[config.mk]
export PLATFORM = asap7
export DESIGN_NAME = pc_sequencer
export DESIGN_NICKNAME = d
export VERILOG_FILES = /design/src/rtl/pc_sequencer.sv
export SDC_FILE = /design/constraint.sdc
export NUM_CORES = 1
export LEC_CHECK = 0
export ABC_CLOCK_PERIOD_IN_PS = 990
export BUFFER_PORTS_ARGS = -buffer_cell BUFx2_ASAP7_75t_R
export CAP_MARGIN = 10
export CORE_AREA = 1 1 32.6 17.1
export CORNER = TC
export DETAILED_ROUTE_END_ITERATION = 8
export DIE_AREA = 0 0 33.6 18.1
export GPL_TIMING_DRIVEN = 0
export PLACE_DENSITY = 0.7
export SYNTH_ARGS = -nofsm -noshare
export SYNTH_HDL_FRONTEND = slang
export SYNTH_SLANG_ARGS = --single-unit
export TNS_END_PERCENT = 30
[constraint.sdc]
# times in ps, capacitances in fF
create_clock -name clk -period 990 [get_ports clk]
set_input_delay 198 -clock clk [delete_from_list [all_inputs] [get_ports clk]]
set_output_delay 198 -clock clk [all_outputs]
set_load 2 [all_outputs]
[src/rtl/pc_sequencer.sv]
// Fetch-address sequencer: jump/branch/sequential next-PC select plus a valid-tagged PC history line.
// One-edge latency on every registered output; en low stalls sequential fetch, redirects still apply.
module pc_sequencer #(
  parameter int unsigned          WIDTH        = 64,
  parameter logic [WIDTH-1:0]     RESET_VECTOR = '0,
  parameter int unsigned          STEP         = 4,
  parameter int unsigned          OFF_W        = 26,
  parameter int unsigned          ALIGN_SHIFT  = 2,
  parameter int unsigned          HIST_DEPTH   = 2,
  parameter int unsigned          CNT_W        = 16
) (
  input  logic                        clk,
  input  logic                        reset,
  input  logic                        en,
  input  logic                        br_taken,
  input  logic [WIDTH-1:0]            br_base,
  input  logic [OFF_W-1:0]            br_off,
  input  logic                        jr_taken,
  input  logic [WIDTH-1:0]            jr_target,
  input  logic                        flush,
  output logic [WIDTH-1:0]            pc,
  output logic [WIDTH-1:0]            pc_plus,
  output logic [HIST_DEPTH*WIDTH-1:0] hist_pc,
  output logic [HIST_DEPTH-1:0]       hist_valid,
  output logic                        misalign,
  output logic [CNT_W-1:0]            redirect_cnt
);

  localparam logic [WIDTH-1:0] ALIGN_MASK = (WIDTH'(1) << ALIGN_SHIFT) - WIDTH'(1);
  localparam logic [CNT_W-1:0] CNT_MAX    = '1;

  logic [WIDTH-1:0]      off_ext;
  logic [WIDTH-1:0]      br_tgt;
  logic                  redirect;
  logic                  advance;
  logic [WIDTH-1:0]      hist_q [HIST_DEPTH];
  logic [HIST_DEPTH-1:0] valid_q;

  assign off_ext  = {{(WIDTH-OFF_W){br_off[OFF_W-1]}}, br_off};
  assign br_tgt   = br_base + (off_ext << ALIGN_SHIFT);
  assign pc_plus  = pc + WIDTH'(STEP);
  assign redirect = jr_taken | br_taken;
  assign advance  = en | redirect;

  for (genvar g = 0; g < HIST_DEPTH; g++) begin : g_hist
    assign hist_pc[g*WIDTH +: WIDTH] = hist_q[g];
  end
  assign hist_valid = valid_q;

  always_ff @(posedge clk) begin
    if (reset) begin
      pc           <= RESET_VECTOR;
      misalign     <= 1'b0;
      redirect_cnt <= '0;
      valid_q      <= '0;
      for (int k = 0; k < HIST_DEPTH; k++) hist_q[k] <= '0;
    end else begin
      // Jump beats branch; both beat the stall so resolved redirects are never dropped.
      if (jr_taken) begin
        pc <= jr_target & ~ALIGN_MASK;
        if (|(jr_target & ALIGN_MASK)) misalign <= 1'b1;
      end else if (br_taken) begin
        pc <= br_tgt;
      end else if (en) begin
        pc <= pc_plus;
      end

      if (redirect && redirect_cnt != CNT_MAX) redirect_cnt <= redirect_cnt + CNT_W'(1);

      // Stage 0 valid is cleared on a redirect: the PC it captures is the wrong-path fetch.
      if (advance) begin
        hist_q[0]  <= pc;
        valid_q[0] <= ~redirect & ~flush;
        for (int k = 1; k < HIST_DEPTH; k++) begin
          hist_q[k]  <= hist_q[k-1];
          valid_q[k] <= valid_q[k-1] & ~flush;
        end
      end else if (flush) begin
        valid_q <= '0;
      end
    end
  end

endmodule

==> impl_metrics.ini, run 1 <==
[status]
outcome = completed

[placement]
gp_congestion = 0.6470
io_buffers = 406
placed_cell_area_um2 = 256.4
hpwl_mm = 6.544

[setup_path]
crit_type = reg -> out
worstPathRequired_ps = 792
end_kind = primary output
critPathLaunchType = flop
path_max_fanout = 10
critPathArrivalTime_ps = 576

[power]
power_mw = 0.7273
peakVddDrop_uv = 1533
cellLeakagePower_nw = 230.2
power_density_nw_per_um2 = 2782

[yosys]
synthCells = 1864
seq_area_frac_synth = 0.2765
syn_nets = 2025
ys_seq_elements = 211
synth.distinct_cells = 39
syn_avg_cell_area_um2 = 0.1194
ys.warnings.count = 1
syn-cell-area_um2 = 222.5
async_flop_share = 0
synth_flop_cell = DFFHQNx1

[final_layout]
fillers = 2788
area_growth_pct = 17.49
fin_nets = 2446
drive_above_1_share = 0.5188
diodes = 0
layout_common_cells = 537 x BUFx2, 261 x INVx1, 211 x DFFHQNx1, 177 x OA211x2, 136 x NAND2x1
stdcell_area_um2 = 261.4
final_common_cell = BUFx2

[min_path]
hold_path.class = reg -> reg

[sta]
holdWs_ps = 67.50
final-hold-violation-count = 0
period_share = 0.7814
worstMarginPinSlew_ps = 104.3
clock.fmax_mhz = 1293
rsz0062_at_grt = false
finClkSkew_ps = 6.425
drv_slew = 0
layout_min_cycle_time_ps = 773.6
setup-violations-final = 0
max_slew_margin = 0.6741
fin_tns_setup_ps = 0

[global_routing]
track_usage = 0.1490
globalRouteOverflowTotal = 0
grt_first_pass_wirelength_mm = 10.98
grt_max_degree = 27
grt_pass1_vias = 18190

[floorplanning]
core_area_um2 = 502.4
initial_core_util = 0.4429
die_y_um = 18.10
fp.dieArea_um2 = 608.2
row_count = 59
io_pins = 435
fp.dieW_um = 33.60

[detailed_routing]
vias_per_cell = 8.609
drc = 0
drtAntennaViolNets = 0
drt_wl_total_mm = 7.913
wl_per_cell_um = 3.246
drtIter0Drc = 579
firstDrtPassIters = 4
via_count = 20990

[cts]
cts_tree = built
clock_path_buffers = 3
clk_pin_slew_ps = 20
cts_num_sinks = 211
cts_setup_buffers = 0
htree_levels = 1
clockRootBuffer = BUFx8
numCtsBuffers = 13
cts_hold_buf = 0
clock_latency_ps = 85
cts_repair_resize_count = 0

[flow_run]
drv_cap = 0
## worst paths after layout
check / startpoint / to / slack (ps) / cells after the start
worst max-delay path: pc[2] / pc_plus[63] / 216 / 9
worst min-delay path: misalign / misalign / 68 / 2
worst max register to register: pc[2] / pc[63] / 429 / 11
worst min register to register: misalign / misalign / 68 / 2
## Yosys cell counts (all sizes together) (5+ instances only)
| cell type | number | area share |
|---|---|---|
| AND2 | 92 | 0.036 |
| AND3 | 51 | 0.020 |
| AND4 | 17 | 0.0078 |
| AO21 | 104 | 0.041 |
| AO22 | 22 | 0.013 |
| AO221 | 48 | 0.031 |
| AO222 | 5 | 0.0039 |
| AO31 | 7 | 0.0073 |
| AO32 | 36 | 0.019 |
| AOI21 | 20 | 0.010 |
| BUF | 130 | 0.043 |
| DFFHQN | 211 | 0.28 |
| INV | 261 | 0.051 |
| MAJ | 15 | 0.0088 |
| NAND2 | 136 | 0.053 |
| NOR2 | 33 | 0.013 |
| NOR3 | 5 | 0.0036 |
| OA21 | 88 | 0.040 |
| OA211 | 177 | 0.093 |
| OAI21 | 32 | 0.017 |
| OR2 | 87 | 0.034 |
| OR3 | 55 | 0.022 |
| OR4 | 39 | 0.018 |
| OR5 | 18 | 0.0094 |
| XNOR2 | 97 | 0.070 |
| XOR2 | 52 | 0.037 |
## registers in the layout, indices dropped and copies added, names as in the netlist
name          count
pc               64
hist_q          128
misalign          1
hist_valid        2
redirect_cnt     16
## kinds of logic (layout without fill, tap and decap cells)
logic type | Yosys count | in the layout | share of synthesized area
AOI/OAI and AO/OA | 560 | 560 | 0.2928
xor gates and xnor gates | 149 | 149 | 0.1074
adders and majority gates | 16 | 16 | 0.009763
buffers and inverters | 391 | 817 | 0.09422
DFF | 211 | 211 | 0.2765
and+or+nand+nor | 537 | 537 | 0.2194
## layer usage
layer  routed length, um  vias up  GRT usage
M7                     0        -          0
M6                     7        0   0.001409
M5                   479        2    0.04845
M4                  1166      405    0.05642
M3                  3288     2067     0.2636
M2                  2971    11190     0.3657
M1                     -     7322          -
## critical path: stages, from the launching register on
cell and delay (ps):
DFFHQNx1 73, OR5x1 63, OR5x1 63, OR3x2 52, OR5x1 54, BUFx6f 26
OR4x1 59, NOR3x1 30, XNOR2x2 41, BUFx2 24
## power by group
part	internal [mW]	switching, mW
Clock	0.0955	0.0979
Combinational	0.120	0.123
Sequential	0.275	0.0151
Total	0.491	0.236
## metrics by stage
step                      setup slack, ps  cells    util
after floorplan                     357.0   1864       -
after global placement              315.4   2418  0.5104
after detailed placement            316.7   2418  0.5104
after CTS                           226.6   2438  0.5204
after global routing                206.9   2438  0.5204
final                               216.4   2438  0.5204
## area by class of cell
cell class,instances,area (um2),area share
Sequential cell,211,61.53,0.2353
Buffer,130,9.550,0.03653
Multi-Input combinational cell,1262,140.0,0.5356
Clock buffer,16,4.316,0.01651
Clock inverter,4,0.6853,0.002621
Tap cell,148,4.316,0.01651
Inverter,261,11.42,0.04367
Timing Repair Buffer,406,29.60,0.1132
(Power assumes the default switching activity.)
==> run 2: changes to the inputs <==
--- a/config.mk
+++ b/config.mk
@@ -5,7 +5,7 @@
 export SDC_FILE = /design/constraint.sdc
 export NUM_CORES = 1
 export LEC_CHECK = 0
-export ABC_CLOCK_PERIOD_IN_PS = 990
+export ABC_CLOCK_PERIOD_IN_PS = 624
 export BUFFER_PORTS_ARGS = -buffer_cell BUFx2_ASAP7_75t_R
 export CAP_MARGIN = 10
 export CORE_AREA = 1 1 32.6 17.1
@@ -13,7 +13,7 @@
 export DETAILED_ROUTE_END_ITERATION = 8
 export DIE_AREA = 0 0 33.6 18.1
 export GPL_TIMING_DRIVEN = 0
-export PLACE_DENSITY = 0.7
+export PLACE_DENSITY = 0.72
 export SYNTH_ARGS = -nofsm -noshare
 export SYNTH_HDL_FRONTEND = slang
 export SYNTH_SLANG_ARGS = --single-unit
==> constraint.sdc (replaced) <==
# times in ps, capacitances in fF
create_clock -name clk -period 624 [get_ports clk]
set_input_delay 124.8 -clock clk [delete_from_list [all_inputs] [get_ports clk]]
set_output_delay 124.8 -clock clk [all_outputs]
set_load 2 [all_outputs]
==> run 2 against run 1 <==
The flow now finishes with violations (negative setup slack); clock skew is 1.3 ps higher; combinational power up 61%; global-route usage is essentially flat; largest cell class unchanged.
==> impl_metrics.ini, run 2 (synthesis gave the netlist of run 1 again) <==
[global_routing]
grt_pass1_vias = 18170
grt_max_degree = 26
globalRouteOverflowTotal = 0
grt_first_pass_wirelength_mm = 10.97
track_usage = 0.1488

[placement]
io_buffers = 406
placed_cell_area_um2 = 256.4
post-place-ws_ps = 17.06
gp_congestion = 0.6582
hpwl_mm = 6.564

[final_layout]
multi_input_area_um2 = 140.0
stdcell_area_um2 = 263.3
final_common_cell = BUFx2
area_growth_pct = 18.33
top_regs = hist_q (128), pc (64), redirect_cnt (16)
fillers = 2753
diodes = 0
largest_register = hist_q
largest_reg_flops = 128
layout_common_cells = 522 x BUFx2, 260 x INVx1, 211 x DFFHQNx1, 177 x OA211x2, 136 x NAND2x1
fin_nets = 2465
seq_area_um2 = 61.53
drive_above_1_share = 0.5234

[cts]
numCtsBuffers = 13
cts_tree = built
clk_pin_slew_ps = 19
clockRootBuffer = BUFx8
clock_path_buffers = 3
htree_levels = 1
cts_hold_buf = 0
clock_latency_ps = 84
cts_num_sinks = 211

[detailed_routing]
via_count = 21010
drtIter0Drc = 585
wl_m4_mm = 1.283
dr_wl_m3_mm = 3.223
firstDrtPassIters = 4
drtAntennaViolNets = 0
drt_wl_total_mm = 7.892
vias_per_cell = 8.556
drc = 0
wl_per_cell_um = 3.213
wl_m2_mm = 2.870

[flow_run]
drv_cap = 0

[setup_path]
timing.rr.start = pc[4]
end_kind = primary output
cpMaxStageDelayCell = OR5x1
critPathLaunchType = flop
path_max_fanout = 6
path_buf_inv = 2
crit_path_max_incr_delay_ps = 62
cp.depth = 10
crit_chain = OR5x1 > OR5x1 > OR3x2 > OR5x1 > BUFx6f > OR3x1 > OR3x1 > OR2x2 > XNOR2x2 > BUFx6f
critPathTopFamily = simple AND/OR/NAND/NOR gates
worstPathRequired_ps = 499
cpMostUsedCell = OR5x1
crit_type = reg -> out
reg2reg_depth = 13
critPathArrivalTime_ps = 526
cp-startpoint = pc[4]

[sta]
rsz0062_at_grt = true
setup-violations-final = 15
final-hold-violation-count = 0
worstMarginPinSlew_ps = 100.0
period_share = 1.042
clock.fmax_mhz = 1537
drv_slew = 0
fin_ws_ps = -26.50
finClkSkew_ps = 7.740
max_slew_margin = 0.6875
layout_min_cycle_time_ps = 650.5

[power]
combinationalPowerShare = 0.343
clockPowerShare = 0.253
peakVddDrop_uv = 2094
power.share.sequential = 0.404
switchingPower_mw = 0.3713
power_density_nw_per_um2 = 4329
swShare = 0.3258
cellLeakagePower_nw = 234.5
intPower_mw = 0.7683

[min_path]
min_from = misalign
hold_path.class = reg -> reg
hold_depth = 2

[floorplanning]
core_area_um2 = 502.4
fp.dieArea_um2 = 608.2
initial_core_util = 0.4429
row_count = 59
io_pins = 435
fp.dieW_um = 33.60
die_y_um = 18.10

[status]
violations = negative setup slack
outcome = finished with violations
[run 2: timing repair]
item | CTS | global route
gates resized for setup | 18 | 3
setup buffers | 12 | 7
setup endpoints to repair | 19 | 17
pin swaps | 14 | 9
[run 2: power by group through the flow]
stage / logic (mW) / registers (mW) / clock network [mW]
finish: 0.391 / 0.461 / 0.288
global route: 0.403 / 0.461 / 0.299
CTS: 0.387 / 0.462 / 0.287
detailed placement: 0.382 / 0.475 / 0
global placement: 0.380 / 0.475 / 0
floorplan: 0.272 / 0.471 / 0
[run 2: final cells by class]
cell class,count,share of cell area
Clock inverter,4,0.002713
Sequential cell,211,0.2337
Clock buffer,15,0.01489
Buffer,130,0.03627
Multi-Input combinational cell,1262,0.5318
Inverter,261,0.04341
Tap cell,148,0.01639
Timing Repair Buffer,425,0.1208
[run 2: metal layers]
metal | global-route usage | part of all wire | vias to the layer above
M1 | - | - | 7359
M2 | 0.3642 | 0.36 | 11090
M3 | 0.2611 | 0.41 | 2118
M4 | 0.05851 | 0.16 | 439
M5 | 0.05121 | 0.065 | 4
M6 | 0 | 0 | 0
M7 | 0 | 0 | -
[run 2: per-stage QoR]
stage,hold WS (ps),instances,setup TNS (ps),total power [mW],utilization
final,68.02,2456,-205.7,1.140,0.5241
after floorplan,62.11,1864,0,0.7433,-
after detailed placement,67.90,2418,0,0.8570,0.5104
after global placement,67.40,2418,0,0.8543,0.5104
after CTS,68.34,2449,-133.3,1.135,0.5228
after global routing,69.77,2456,-268.5,1.164,0.5241
[run 2: worst min-delay path, delay by kind of cell, from the launching register on]
family	cells	cell delay [ps]
compound gates	1	23
buf+inv	1	10
flops	1	48
[run 2: path summary, 6_finish.rpt]
kind                      end  slack [ps]
setup / recovery  pc_plus[61]         -27
hold / removal       misalign          68
setup reg to reg       pc[60]         100
hold reg to reg      misalign          68
==> run 3: changes to the inputs <==
==> config.mk (replaced) <==
export PLATFORM = asap7
export DESIGN_NAME = pc_sequencer
export DESIGN_NICKNAME = d
export VERILOG_FILES = /design/src/rtl/pc_sequencer.sv
export SDC_FILE = /design/constraint.sdc
export NUM_CORES = 1
export LEC_CHECK = 0
export ABC_AREA = 1
export ABC_CLOCK_PERIOD_IN_PS = 700
export BUFFER_PORTS_ARGS = -buffer_cell BUFx2_ASAP7_75t_R
export CAP_MARGIN = 10
export CORE_AREA = 0.8 0.8 33.7 17.5
export CORNER = TC
export DETAILED_ROUTE_END_ITERATION = 8
export DIE_AREA = 0 0 34.5 18.3
export GPL_TIMING_DRIVEN = 0
export PLACE_DENSITY = 0.69
export SYNTH_ARGS = -nofsm -noshare
export SYNTH_HDL_FRONTEND = slang
export SYNTH_SLANG_ARGS = --single-unit
export TNS_END_PERCENT = 30
==> constraint.sdc (replaced) <==
# times in ps, capacitances in fF
create_clock -name clk -period 700 [get_ports clk]
set_input_delay 140 -clock clk [delete_from_list [all_inputs] [get_ports clk]]
set_output_delay 140 -clock clk [all_outputs]
set_load 2 [all_outputs]
==> run 3 against run 2 <==
The run now ends clean; critical endpoint is now pc_plus[46]; first-iteration DRC count decreased by 25%; clock power decreased by 12%; clock skew increased by 1.8 ps; sequential share of layout area decreased by 1.6 points; die area increased by 3.8%; cell count increased by 9.7%.
==> impl_metrics.ini, run 3 <==
[status]
outcome = completed

[placement]
placed_cell_area_um2 = 277.9
hpwl_mm = 6.759
io_buffers = 432
gp_congestion = 0.6644

[final_layout]
layout_common_cells = 506 x BUFx2, 364 x INVx1, 211 x DFFHQNx1, 164 x NAND2x1, 163 x NOR2x1
fin_nets = 2698
drive_above_1_share = 0.3762
final_common_cell = BUFx2
area_growth_pct = 16.85
stdcell_area_um2 = 282.6
top_regs = hist_q (128), pc (64), redirect_cnt (16)
multi_input_area_um2 = 155.3
diodes = 0
fillers = 2926
largest_reg_flops = 128
seq_area_um2 = 61.53
largest_register = hist_q

[setup_path]
timing.rr.start = pc[2]
worstPathRequired_ps = 560
crit_type = reg -> out
cp-startpoint = pc[2]
regToRegSetupSlack_ps = 303
critPathLaunchType = flop
crit_path_end = pc_plus[46]
r2r_end = pc[63]
reg2reg_depth = 12
path_max_fanout = 9
critPathArrivalTime_ps = 455
end_kind = primary output

[floorplanning]
row_count = 61
fp.dieW_um = 34.50
core_area_um2 = 541.6
io_pins = 435
die_y_um = 18.30
fp.dieArea_um2 = 631.4
initial_core_util = 0.4466

[power]
cellLeakagePower_nw = 238.0
peakVddDrop_uv = 3087
power_mw = 1.032
power_density_nw_per_um2 = 3650

[cts]
clockRootBuffer = BUFx8
htree_levels = 1
clk_pin_slew_ps = 21
clock_path_buffers = 3
cts_num_sinks = 211
cts_setup_buffers = 0
cts_hold_buf = 0
cts_tree = built
cts_repair_resize_count = 0
clock_latency_ps = 82
numCtsBuffers = 11

[sta]
clock.fmax_mhz = 1681
fin_tns_setup_ps = 0
period_share = 0.8500
layout_min_cycle_time_ps = 595.0
final-hold-violation-count = 0
setup-violations-final = 0
worstMarginPinSlew_ps = 134.9
rsz0062_at_grt = false
drv_slew = 0
max_slew_margin = 0.5785
finClkSkew_ps = 9.574

[detailed_routing]
vias_per_cell = 8.010
firstDrtPassIters = 4
drtIter0Drc = 439
drc = 0
wl_per_cell_um = 2.924
drtAntennaViolNets = 0
drt_wl_total_mm = 7.876
via_count = 21580

[global_routing]
grt_first_pass_wirelength_mm = 11.20
track_usage = 0.1438
globalRouteOverflowTotal = 0
grt_max_degree = 32
grt_pass1_vias = 18400

[yosys]
async_flop_share = 0
yosys.area.top_type = DFFHQNx1
synth.distinct_cells = 44
syn_nets = 2253
syn_avg_cell_area_um2 = 0.1156
yosysTopAreaCellShare = 0.2544
syn-cell-area_um2 = 241.9
synth_flop_cell = DFFHQNx1
synthCells = 2092
ys.warnings.count = 1
seq_area_frac_synth = 0.2544
ys_seq_elements = 211
synth_top_cells_by_area = DFFHQNx1 25%, AOI21x1 7.8%, XOR2x2 6.9%
yosysMostFrequentCell = INVx1
yosys-top-cells-count = 364 x INVx1, 211 x DFFHQNx1, 164 x NAND2x1

[flow_run]
drv_cap = 0

[min_path]
hold_path.class = reg -> reg
==> run 3: cell count changes in the layout (fill, tap and decap cells not counted), sizes merged, moves of 52 or more <==
cell	before	now
XNOR2	97	39
AOI21	20	162
XOR2	52	104
OR2	87	8
NOR2	33	181
OA211	177	2
INV	264	388
AO32	36	132
OAI21	32	141
==> run 3: logic make-up (layout without fill, tap and decap cells) <==
kind of cell	Yosys count	after routing	synth area share
AO/OA/AOI/OAI	694	694	0.3201
AND/OR/NAND/NOR	566	566	0.2255
adder cells (fa/ha/maj)	2	2	0.001386
buffers and inverters	476	925	0.1036
flip-flops	211	211	0.2544
XOR/XNOR	143	143	0.09505
==> run 3: per-layer routing <==
layer,track usage,up-vias,wire length [um]
M1,-,7802,-
M2,0.3587,11380,3048
M3,0.2506,2002,3229
M4,0.07146,382,1292
M5,0.02714,10,303
M6,0,0,2
M7,0,-,0
==> run 3: power breakdown <==
part	leakage, nW	total, mW	internal (mW)	switching, mW
clock network	6.73	0.254	0.129	0.125
registers	47.1	0.396	0.382	0.0132
logic	184	0.383	0.153	0.229
==> run 3: worst min path at each step <==
stage	from	end	slack [ps]	cells after the start
2_1_floorplan	pc[39]	pc[39]	51	1
3_5_place_dp	pc[39]	pc[39]	53	1
6_report	pc[39]	pc[39]	54	1
4_1_cts	pc[39]	pc[39]	54	1
3_3_place_gp	redirect_cnt[5]	redirect_cnt[5]	53	1
5_1_grt	pc[39]	pc[39]	54	1
==> run 3: layout make-up <==
class,instances,area share
sequential,211,0.2177
timing repair buffer,432,0.1114
tap,153,0.01578
buffer,88,0.02718
clock buffer,15,0.01470
multi-input combinational,1405,0.5495
inverter,388,0.06144
clock inverter,2,0.002270
==> run 3: critical path, stage by stage (launching register included) <==
cell and delay (ps):
DFFHQNx1 75, NOR2x2 28, NAND2x2 22, NOR2x2 25, NAND2x1 31, NOR2x2 28, AND3x1 26, BUFx6f 25
NAND2x2 18, NOR2x1 19, XOR2x2 42, BUFx2 24
==> run 3: through the flow <==
stage	utilization	setup slack [ps]	instances	hold WS, ps
2_1_floorplan	-	243.6	2092	51.05
3_3_place_gp	0.5130	201.6	2677	52.64
3_5_place_dp	0.5130	198.1	2677	52.99
4_1_cts	0.5218	109.7	2694	53.51
5_1_grt	0.5218	86.61	2694	54.29
6_report	0.5218	105.0	2694	54.05
